[src/rtl/uibi_arbiter.sv]
// Two-master round-robin arbiter for the single UIBI master port.
// Registers the winning master's transaction, holds it on the bus until the slave acknowledges or the watchdog expires.
module uibi_arbiter #(
  parameter int XLEN        = 32,
  parameter int SLAVE_WIDTH = 4,
  parameter int TIMEOUT     = 255
) (
  input  logic                        clk,
  input  logic                        rst,

  input  logic                        m0_req,
  input  logic                        m0_wen,
  input  logic [2:0]                  m0_mode,
  input  logic [SLAVE_WIDTH-1:0]      m0_num,
  input  logic [XLEN-SLAVE_WIDTH-1:0] m0_addr,
  input  logic [XLEN-1:0]             m0_dat_i,
  output logic [XLEN-1:0]             m0_dat_o,
  output logic                        m0_ready,
  output logic                        m0_err,

  input  logic                        m1_req,
  input  logic                        m1_wen,
  input  logic [2:0]                  m1_mode,
  input  logic [SLAVE_WIDTH-1:0]      m1_num,
  input  logic [XLEN-SLAVE_WIDTH-1:0] m1_addr,
  input  logic [XLEN-1:0]             m1_dat_i,
  output logic [XLEN-1:0]             m1_dat_o,
  output logic                        m1_ready,
  output logic                        m1_err,

  output logic                        bus_req,
  output logic                        bus_wen,
  output logic [2:0]                  bus_mode,
  output logic [SLAVE_WIDTH-1:0]      bus_num,
  output logic [XLEN-SLAVE_WIDTH-1:0] bus_addr,
  output logic [XLEN-1:0]             bus_dat_o,
  input  logic [XLEN-1:0]             bus_dat_i,
  input  logic                        bus_ready
);

  typedef enum logic [1:0] {IDLE, BUSY, DONE} state_t;

  localparam logic [15:0] WD_LAST = 16'(TIMEOUT - 1);

  state_t      state;
  logic        grant_id;
  logic        last_grant;
  logic [15:0] watchdog;
  logic        winner;

  // NOTE: a combinational block assigns its output on every path so no latch is inferred.
  always_comb begin
    if (m0_req && m1_req) winner = ~last_grant;
    else                  winner = m1_req;
  end

  // NOTE: all state below uses non-blocking assignments so every register samples pre-edge values.
  always_ff @(posedge clk) begin
    if (rst) begin
      state      <= IDLE;
      grant_id   <= 1'b0;
      last_grant <= 1'b1;
      watchdog   <= '0;
      bus_req    <= 1'b0;
      bus_wen    <= 1'b0;
      bus_mode   <= '0;
      bus_num    <= '0;
      bus_addr   <= '0;
      bus_dat_o  <= '0;
      m0_dat_o   <= '0;
      m0_ready   <= 1'b0;
      m0_err     <= 1'b0;
      m1_dat_o   <= '0;
      m1_ready   <= 1'b0;
      m1_err     <= 1'b0;
    end else begin
      // Completion outputs are single-cycle pulses; only BUSY raises them.
      m0_dat_o <= '0;
      m0_ready <= 1'b0;
      m0_err   <= 1'b0;
      m1_dat_o <= '0;
      m1_ready <= 1'b0;
      m1_err   <= 1'b0;

      unique case (state)
        IDLE: begin
          if (m0_req || m1_req) begin
            grant_id <= winner;
            watchdog <= '0;
            bus_req  <= 1'b1;
            state    <= BUSY;
            if (winner) begin
              bus_wen   <= m1_wen;
              bus_mode  <= m1_mode;
              bus_num   <= m1_num;
              bus_addr  <= m1_addr;
              bus_dat_o <= m1_dat_i;
            end else begin
              bus_wen   <= m0_wen;
              bus_mode  <= m0_mode;
              bus_num   <= m0_num;
              bus_addr  <= m0_addr;
              bus_dat_o <= m0_dat_i;
            end
          end
        end

        BUSY: begin
          // A slave acknowledge beats a coincident watchdog expiry.
          if (bus_ready) begin
            if (grant_id) begin
              m1_dat_o <= bus_dat_i;
              m1_ready <= 1'b1;
            end else begin
              m0_dat_o <= bus_dat_i;
              m0_ready <= 1'b1;
            end
            bus_req <= 1'b0;
            state   <= DONE;
          end else if (watchdog == WD_LAST) begin
            if (grant_id) begin
              m1_ready <= 1'b1;
              m1_err   <= 1'b1;
            end else begin
              m0_ready <= 1'b1;
              m0_err   <= 1'b1;
            end
            bus_req <= 1'b0;
            state   <= DONE;
          end else if (watchdog != 16'hFFFF) begin
            watchdog <= watchdog + 16'd1;
          end
        end

        DONE: begin
          last_grant <= grant_id;
          state      <= IDLE;
        end

        default: state <= IDLE;
      endcase
    end
  end

endmodule

[config.mk]
export PLATFORM = ihp-sg13g2
export DESIGN_NAME = uibi_arbiter
export DESIGN_NICKNAME = d
export VERILOG_FILES = /design/src/rtl/uibi_arbiter.sv
export SDC_FILE = /design/constraint.sdc
export NUM_CORES = 1
export LEC_CHECK = 0
export BUFFER_PORTS_ARGS = -buffer_cell sg13g2_buf_2
export CORE_MARGIN = 24
export CORE_UTILIZATION = 29
export CTS_CLUSTER_DIAMETER = 40
export CTS_CLUSTER_SIZE = 6
export DETAILED_ROUTE_END_ITERATION = 7
export PLACE_DENSITY = 0.56
export SLEW_MARGIN = 20
export SYNTH_ARGS = -nofsm -noshare
export SYNTH_HDL_FRONTEND = slang
export SYNTH_SLANG_ARGS = --single-unit
[constraint.sdc]
create_clock -name clk -period 3.9 [get_ports clk]
set_input_delay 0.585 -clock clk [delete_from_list [all_inputs] [get_ports clk]]
set_output_delay 0.585 -clock clk [all_outputs]
set_load 0.005 [all_outputs]
==> impl_metrics.toml, run 1 <==
[run_status]
status = "finished, violations left"
violations = "max-fanout violations"

[power]
p_int_uw = 3710
p_seq_frac = 0.520
combPwrFrac = 0.088
powerDensity_nw_per_um2 = 248
max-vdd-ir-drop_mv = 2.19
p_leak_uw = 1.63
power_switching_uw = 776
sw_frac_of_total = 0.173
power_frac_clock = 0.391

[sta]
min_period_ns = 1.85
slew_viol_final = 0
fin_tns_setup_ns = 0
fin_crit_sh = 0.475
fanout_violations = 1
final-hold-violation-count = 0
slew_headroom = 0.738
rsz0062_at_grt = "no"
setup_violations = 0
tightest_slew_ns = 0.656
fmax_ghz = 0.539
finClkSkew_ns = 0.00372

[setup_path]
r2r_slack_ns = 2.05
r2r-end = "m0_dat_o[19]$_SDFF_PP0_"
crit_path_end = "m0_dat_o[19]$_SDFF_PP0_"
path_max_fanout = 8
cp-start-kind = "flop"
cp-startpoint = "state[0]$_SDFFE_PP0P_"
rr_worst_depth = 6
setup.worst_path.class = "flop to flop"
crit_arrival_ns = 2.10
required_ns = 4.15
rr_startpoint = "state[0]$_SDFFE_PP0P_"
endpoint_kind = "flop"

[cells_and_area]
nets = 1356
instances_no_fill = 1184
antenna_cells = 0
area_growth_pct = 42.7
drive_gt1_frac = 0.309

[synthesis]
yosysTopAreaCell = "dfrbpq_1"
synth-seq-cells = 157
ys_top_cells_by_area = "dfrbpq_1 61%, mux2_1 9.9%, nor2_1 9.1%"
synth_top_area_frac = 0.607
syn-instance-count = 661
synth_ff_type = "dfrbpq_1"
yosys_warnings = 1
netlist_area_sq_um = 12700
ys_seq_area_frac = 0.607
synth_commonest_cells = "158 x nor2_1, 157 x dfrbpq_1, 76 x nor3_1, 69 x mux2_1, 68 x and2_1"
yosysMostFrequentCell = "nor2_1"
synth.avg_cell_area_sq_um = 19.2
synth_cell_types = 29

[die]
start_util = 0.297
core_sq_um = 42600
io_pins = 310
tap_cells = 0
rows = 54
die_area_sq_um = 66000
die_h_um = 257
die-width_um = 257

[global_route]
track_usage = 0.0656
antenna_found_initial = 0
overflow = 0
grt_max_degree = 17
grt_pass1_wl_um = 47700
grt_pass1_vias = 6425

[worst_hold_path]
hp-class = "flop to flop"

[clock_tree]
path_clk_slew_ns = 0.03
ctsLongestPathBuffers = 3
worst_skew_pair.late_latency_ns = 0.36
postCtsSetupRepairBufs = 0
htree_levels = 5
cts_hold_buf = 0
cts.sinks = 157
cts_made_buffers = 49
cts_resized = 0
clockRootBuffer = "buf_8"
cts_tree = "done"

[placement]
port_buffers = 309
dp_hpwl_um = 27700
gp_congestion = 0.619
post-place-cells = 1132

[route]
num_vias = 5844
routed_via_density = 4.94
avgRoutedWirePerCell_um = 28.1
drt-pass1-iter-count = 4
drtIter0Drc = 205
remaining_drc_errors = 0
antenna_left = 0
wirelength_um = 33200

[flow_run]
maxCapViolCount = 0
-- worst min-delay path by stage --
stage | start | endpoint | slack, ns | depth (start not counted)
4_1_cts | watchdog[7]$_SDFFE_PP0P_ | watchdog[7]$_SDFFE_PP0P_ | 0.30 | 2
3_5_place_dp | watchdog[7]$_SDFFE_PP0P_ | watchdog[7]$_SDFFE_PP0P_ | 0.29 | 2
2_1_floorplan | watchdog[7]$_SDFFE_PP0P_ | watchdog[7]$_SDFFE_PP0P_ | 0.27 | 2
5_1_grt | watchdog[7]$_SDFFE_PP0P_ | watchdog[7]$_SDFFE_PP0P_ | 0.32 | 2
3_3_place_gp | watchdog[7]$_SDFFE_PP0P_ | watchdog[7]$_SDFFE_PP0P_ | 0.29 | 2
6_report | watchdog[7]$_SDFFE_PP0P_ | watchdog[7]$_SDFFE_PP0P_ | 0.29 | 2
-- layout by cell type, fill, tap and decap left out, types with 6 or more instances in the layout --
master    instances
nor3_1           76
a21oi_1          13
dfrbpq_1        157
nand3_1           9
tiehi           157
inv_1            14
buf_1            53
and2_1           68
a21oi_2           7
mux2_1           69
buf_8            33
nand2_1           6
buf_16           16
buf_2           309
nor2_1          158
nand4_1           6
o21ai_1          11
-- area by class of cell --
class / instances / area (sq um)
Sequential cell: 157 / 7690
Tie cell: 157 / 1140
Multi-Input combinational cell: 445 / 4470
Clock buffer: 49 / 1500
Timing Repair Buffer: 362 / 3190
Clock inverter: 3 / 16.3
Fill cell: 2666 / 24600
Inverter: 11 / 59.9
-- power groups by stage --
stage                     clock (uW)  sequential, uW  combinational, uW
after detailed placement           0            2350                400
after floorplan                    0            2350                201
after global placement             0            2350                399
final                           1760            2340                395
after global routing            1870            2340                446
after CTS                       1790            2340                401
-- through the flow --
| stage | total power (uW) | worst slack, ns | util | instance area, sq um | hold WS (ns) |
|---|---|---|---|---|---|
| after floorplan | 2550 | 2.28 | - | 13800 | 0.268 |
| after global placement | 2750 | 1.74 | 0.388 | 16500 | 0.294 |
| after detailed placement | 2750 | 1.77 | 0.388 | 16500 | 0.293 |
| after CTS | 4530 | 2.02 | 0.424 | 18100 | 0.301 |
| after global routing | 4660 | 1.86 | 0.424 | 18100 | 0.315 |
| final | 4490 | 2.05 | 0.424 | 18100 | 0.295 |
-- logic make-up (layout without fill, tap and decap cells) --
family,Yosys count,after routing,synth area share
AOI/OAI and AO/OA,35,35,0.0292
buffers and inverters,58,425,0.0391
DFF,157,157,0.607
muxes,69,69,0.0989
other,1,157,0.000573
and+or+nand+nor,341,341,0.225
-- sequential cells by signal, indices dropped and copies added, names as in the netlist, 2 cells and up --
register   cells
bus_addr      28
bus_dat_o     32
bus_mode       3
bus_num        4
m0_dat_o      32
m1_dat_o      32
state          2
watchdog      16
-- layer usage --
layer | wire length [um] | global-route usage
Metal2 | 17300 | 0.154
Metal3 | 15700 | 0.112
Metal4 | 187 | 0
Metal5 | 0 | 0
-- worst max-delay path, stage by stage, from the launching register on --
cell and delay (ns):
dfrbpq_1 0.23, nand2b_1 0.17, or2_1 0.21, nor3_1 0.53
buf_1 0.26, buf_1 0.20, and2_1 0.13
Power figures use the tool's default switching activity.
==> run 2: changes to the inputs <==
PLACE_DENSITY = 0.58   (was 0.56)
clock period = 1.7 ns   (was 3.9 ns; I/O delays follow)
==> run 2 against run 1 <==
The flow still finishes with violations (max-fanout violations); critical path depth grew 2; routed wire length increased by 0.77%; power up 130%; register-to-register slack got worse by 1.9 ns; combinational power grew 140%; global-route usage is essentially flat; critical endpoint is now watchdog[11]$_SDFFE_PP0P_; largest power group unchanged; highest routed layer unchanged.
==> impl_metrics.toml, run 2 (synthesis gave the netlist of run 1 again) <==
[route]
drtIter0Drc = 220
route.metal3.wl_um = 15800
routed_via_density = 4.91
wirelength_um = 33500
antenna_left = 0
avgRoutedWirePerCell_um = 27.8
remaining_drc_errors = 0
dr_wl_metal4_um = 126
wl_metal2_um = 17600
num_vias = 5917
drt-pass1-iter-count = 4

[clock_tree]
cts.sinks = 157
worst_skew_pair.late_latency_ns = 0.37
cts_made_buffers = 49
clockRootBuffer = "buf_8"
cts_resized = 0
path_clk_slew_ns = 0.03
cts_tree = "done"
htree_levels = 5
ctsLongestPathBuffers = 3

[sta]
rsz0062_at_grt = "no"
fin_crit_sh = 0.912
fmax_ghz = 0.645
fin_tns_setup_ns = 0
slew_viol_final = 0
tightest_slew_ns = 0.277
finClkSkew_ns = 0.00715
fanout_violations = 1
min_period_ns = 1.55
setup_violations = 0
slew_headroom = 0.890
final-hold-violation-count = 0

[die]
rows = 54
die_h_um = 257
tap_cells = 0
die-width_um = 257
start_util = 0.297
die_area_sq_um = 66000
core_sq_um = 42600
io_pins = 310

[placement]
dp_hpwl_um = 27800
post-place-cells = 1150
gp_congestion = 0.623
port_buffers = 309

[setup_path]
required_ns = 1.94
crit_chain = "nand4_1 > buf_2 > nor4_2 > nand4_1 > a21oi_2 > buf_1 > nor2_1 > a21oi_2"
endpoint_kind = "flop"
path_max_fanout = 8
critical-path-slowest-cell = "dfrbpq_1"
setup.worst_path.class = "flop to flop"
slowest_delay_ns = 0.26
crit_buf_inv = 2
crit_arrival_ns = 1.80
cp-start-kind = "flop"
rr_worst_depth = 8
critPathTopFamily = "simple AND/OR/NAND/NOR gates"
crit_cells = 8

[worst_hold_path]
hp-class = "primary input to flop"
min_path_cells = 2

[cells_and_area]
reg_top3 = "bus_dat_o x32, m0_dat_o x32, m1_dat_o x32"
area_growth_pct = 44.3
nets = 1377
final_cell_mix = "313 x buf_2, 158 x nor2_1, 157 x dfrbpq_1, 157 x tiehi, 76 x nor3_1"
instances_no_fill = 1205
fin_util = 0.429
antenna_cells = 0
drive_gt1_frac = 0.310
layout_commonest_cell = "buf_2"
nFillCells = 2629

[power]
powerDensity_nw_per_um2 = 565
finalPower_uw = 10300
max-vdd-ir-drop_mv = 7.88
p_leak_uw = 1.63

[global_route]
grt_max_degree = 17
track_usage = 0.0659
grt_pass1_wl_um = 48000
overflow = 0
antenna_found_initial = 0
grt_pass1_vias = 6489

[flow_run]
maxCapViolCount = 0

[run_status]
status = "finished, violations left"
violations = "max-fanout violations"
[run 2: cell count changes in the layout (fill, tap and decap cells not counted)]
cell           previous run  this run
buf_4                     0         1
buf_8                    33        35
buf_1                    53        66
dlygate4sd3_1             0         1
buf_2                   309       313
[run 2: final cells by class]
class | count | area [sq um] | share of cell area
clock buffers | 49 | 1500 | 0.0823
clock inverters | 3 | 16.3 | 0.000893
inverters | 11 | 59.9 | 0.00328
multi-input cells | 445 | 4470 | 0.245
flip-flops and latches | 157 | 7690 | 0.421
tie cells | 157 | 1140 | 0.0623
repair buffers | 383 | 3400 | 0.186
[run 2: per-stage QoR]
stage,worst slack (ns),hold WS (ns),area [sq um]
floorplan,0.307,0.268,13800
global placement,0.219,0.287,16700
detailed placement,0.159,0.296,16700
CTS,0.134,0.00160,18300
global route,0.0188,0.000114,18300
finish,0.150,0.0395,18300
[run 2: worst register-to-register path, stage delays in order, from the launching register on]
cell      delay (ns)
dfrbpq_1        0.26
nand4_1         0.15
buf_2           0.12
nor4_2          0.14
nand4_1         0.24
a21oi_2         0.20
buf_1           0.18
nor2_1          0.08
a21oi_2         0.06
[run 2: path summary, 6_finish.rpt]
path	slack (ns)	end	start
worst max register to register	0.15	watchdog[11]$_SDFFE_PP0P_	watchdog[1]$_SDFFE_PP0P_
worst min-delay path	0.04	m0_dat_o[29]$_SDFF_PP0_	bus_dat_i[29]
worst max-delay path	0.15	watchdog[11]$_SDFFE_PP0P_	watchdog[1]$_SDFFE_PP0P_
worst min register to register	0.30	watchdog[7]$_SDFFE_PP0P_	watchdog[7]$_SDFFE_PP0P_
[run 2: timing repair]
item                       4_1_cts  5_1_grt
setup endpoints to repair        0        9
hold buffers                     1        0
setup buffers                    0        2
hold endpoints to repair         1        0
[run 2: report_power, final]
part / total, uW / switching [uW] / internal (uW)
registers: 5350 / 70.9 / 5280
logic: 937 / 481 / 456
clock network: 4040 / 1240 / 2790
total: 10300 / 1790 / 8530
[run 2: routing by layer]
metal,share of wire,vias to the layer above,global-route usage
Metal3,0.47,28,0.111
Metal1,-,3249,-
Metal2,0.53,2640,0.157
Metal4,0.0038,0,0
Metal5,0,-,0
==> run 3: changes to the inputs <==
CORE_UTILIZATION = 25   (was 29)
PLACE_DENSITY = 0.52   (was 0.58)
TNS_END_PERCENT = 10   (was default)
==> run 3 against run 2 <==
Register-to-register slack hardly changed; clock power hardly changed; the flow still finishes with violations (max-fanout violations); via count is 0.74% lower; power is 0.40% higher; first-iteration DRC count is 29% lower; sequential share of layout area is 0.092 points lower; critical path depth is 1 lower; clock skew is 0.0022 ns lower; core utilization is 5.7 points lower; maximum frequency hardly changed; flip-flop and latch count stayed put.
==> impl_metrics.toml, run 3 (synthesis gave the netlist of run 1 again) <==
[clock_tree]
cts_tree = "done"
postCtsSetupRepairBufs = 0
path_clk_slew_ns = 0.03
clockRootBuffer = "buf_8"
ctsLongestPathBuffers = 3
htree_levels = 5
worst_skew_pair.late_latency_ns = 0.37
cts_hold_buf = 0
cts_resized = 0
cts.sinks = 157
cts_made_buffers = 49

[setup_path]
rr_startpoint = "watchdog[5]$_SDFFE_PP0P_"
slowest_delay_ns = 0.25
endpoint_kind = "flop"
path_max_fanout = 8
cp-startpoint = "watchdog[5]$_SDFFE_PP0P_"
crit_chain = "nand4_1 > nor4_2 > nand4_1 > a21oi_2 > buf_1 > o21ai_1 > o21ai_1"
required_ns = 1.94
critical-path-slowest-cell = "nand4_1"
setup.worst_path.class = "flop to flop"
cp-start-kind = "flop"
crit_arrival_ns = 1.79

[sta]
fin_tns_setup_ns = 0
finClkSkew_ns = 0.00490
final-hold-violation-count = 0
fanout_violations = 1
setup_violations = 0
slew_headroom = 0.897
slew_viol_final = 0
fmax_ghz = 0.645
rsz0062_at_grt = "no"
fin_crit_sh = 0.912
whs_ns = 0.0412
tightest_slew_ns = 0.258
min_period_ns = 1.55

[route]
drt-pass1-iter-count = 4
route.metal3.wl_um = 16700
num_vias = 5873
wirelength_um = 34200
dr_wl_metal4_um = 328
routed_via_density = 4.87
remaining_drc_errors = 0
avgRoutedWirePerCell_um = 28.4
drtIter0Drc = 156
antenna_left = 0
wl_metal2_um = 17100

[die]
die_area_sq_um = 74600
tap_cells = 0
rows = 58
io_pins = 310
start_util = 0.257
die-width_um = 273
die_h_um = 273
core_sq_um = 49300

[cells_and_area]
reg_top3 = "bus_dat_o x32, m0_dat_o x32, m1_dat_o x32"
multi_input_area_sq_um = 4470
register_area_sq_um = 7690
area_growth_pct = 44.6
final_cell_mix = "317 x buf_2, 158 x nor2_1, 157 x dfrbpq_1, 157 x tiehi, 76 x nor3_1"
fin_util = 0.372
antenna_cells = 0
layout_commonest_cell = "buf_2"
nets = 1377
drive_gt1_frac = 0.315
nFillCells = 3177

[power]
combPwrFrac = 0.092
powerDensity_nw_per_um2 = 566
p_leak_uw = 2.03
power_frac_clock = 0.392
power_switching_uw = 1820
finalPower_uw = 10400
sw_frac_of_total = 0.175
max-vdd-ir-drop_mv = 3.66
p_seq_frac = 0.516
p_int_uw = 8550

[global_route]
grt_pass1_vias = 6539
grt_max_degree = 17
antenna_found_initial = 0
track_usage = 0.0596
grt_pass1_wl_um = 49000
overflow = 0

[placement]
port_buffers = 309
dp_hpwl_um = 28200
gp_congestion = 0.579

[worst_hold_path]
hp-class = "primary input to flop"
hp-start = "bus_dat_i[21]"

[flow_run]
maxCapViolCount = 0

[run_status]
violations = "max-fanout violations"
status = "finished, violations left"
[run 3: cell types whose count changed in the layout (fill, tap and decap cells not counted)]
cell / change
buf_2: +4
buf_4: -1
buf_8: +3
buf_1: -5
dlygate4sd3_1: -1
[run 3: layout make-up]
cell class / instances / share of cell area
inverters: 11 / 0.00327
tie cells: 157 / 0.0622
repair buffers: 383 / 0.188
flip-flops and latches: 157 / 0.420
clock inverters: 3 / 0.000891
clock buffers: 49 / 0.0821
multi-input cells: 445 / 0.244
[run 3: path summary, 6_finish.rpt]
path / endpoint / slack (ns) / depth (start not counted)
max reg2reg: watchdog[14]$_SDFFE_PP0P_ / 0.15 / 7
min: m0_dat_o[21]$_SDFF_PP0_ / 0.04 / 2
min reg2reg: watchdog[7]$_SDFFE_PP0P_ / 0.29 / 2
max: watchdog[14]$_SDFFE_PP0P_ / 0.15 / 7
[run 3: worst max-delay path, delay by kind of cell, from the launching register on]
kind | cells | cell delay (ns)
simple gates | 3 | 0.67
buf+inv | 1 | 0.18
flops | 1 | 0.22
compound gates | 3 | 0.35
[run 3: power by group through the flow]
| stage | registers, uW | clock network, uW | logic (uW) |
|---|---|---|---|
| after CTS | 5360 | 4160 | 972 |
| after floorplan | 5390 | 0 | 461 |
| final | 5350 | 4060 | 954 |
| after global placement | 5390 | 0 | 967 |
| after global routing | 5370 | 4350 | 1080 |
| after detailed placement | 5400 | 0 | 968 |
[run 3: per-layer routing]
metal   track usage  part of all wire  up-vias
Metal1            -                 -     3252
Metal2        0.135              0.50     2578
Metal3        0.105              0.49       43
Metal4     0.000582            0.0096        0
Metal5            0                 0        -
[run 3: metrics by stage]
step / std cells / area (sq um) / worst slack (ns)
after floorplan: 817 / 13800 / 0.307
after global placement: 1153 / 16800 / 0.226
after detailed placement: 1153 / 16800 / 0.170
after CTS: 1205 / 18300 / 0.158
after global routing: 1205 / 18300 / 0.0332
final: 1205 / 18300 / 0.149
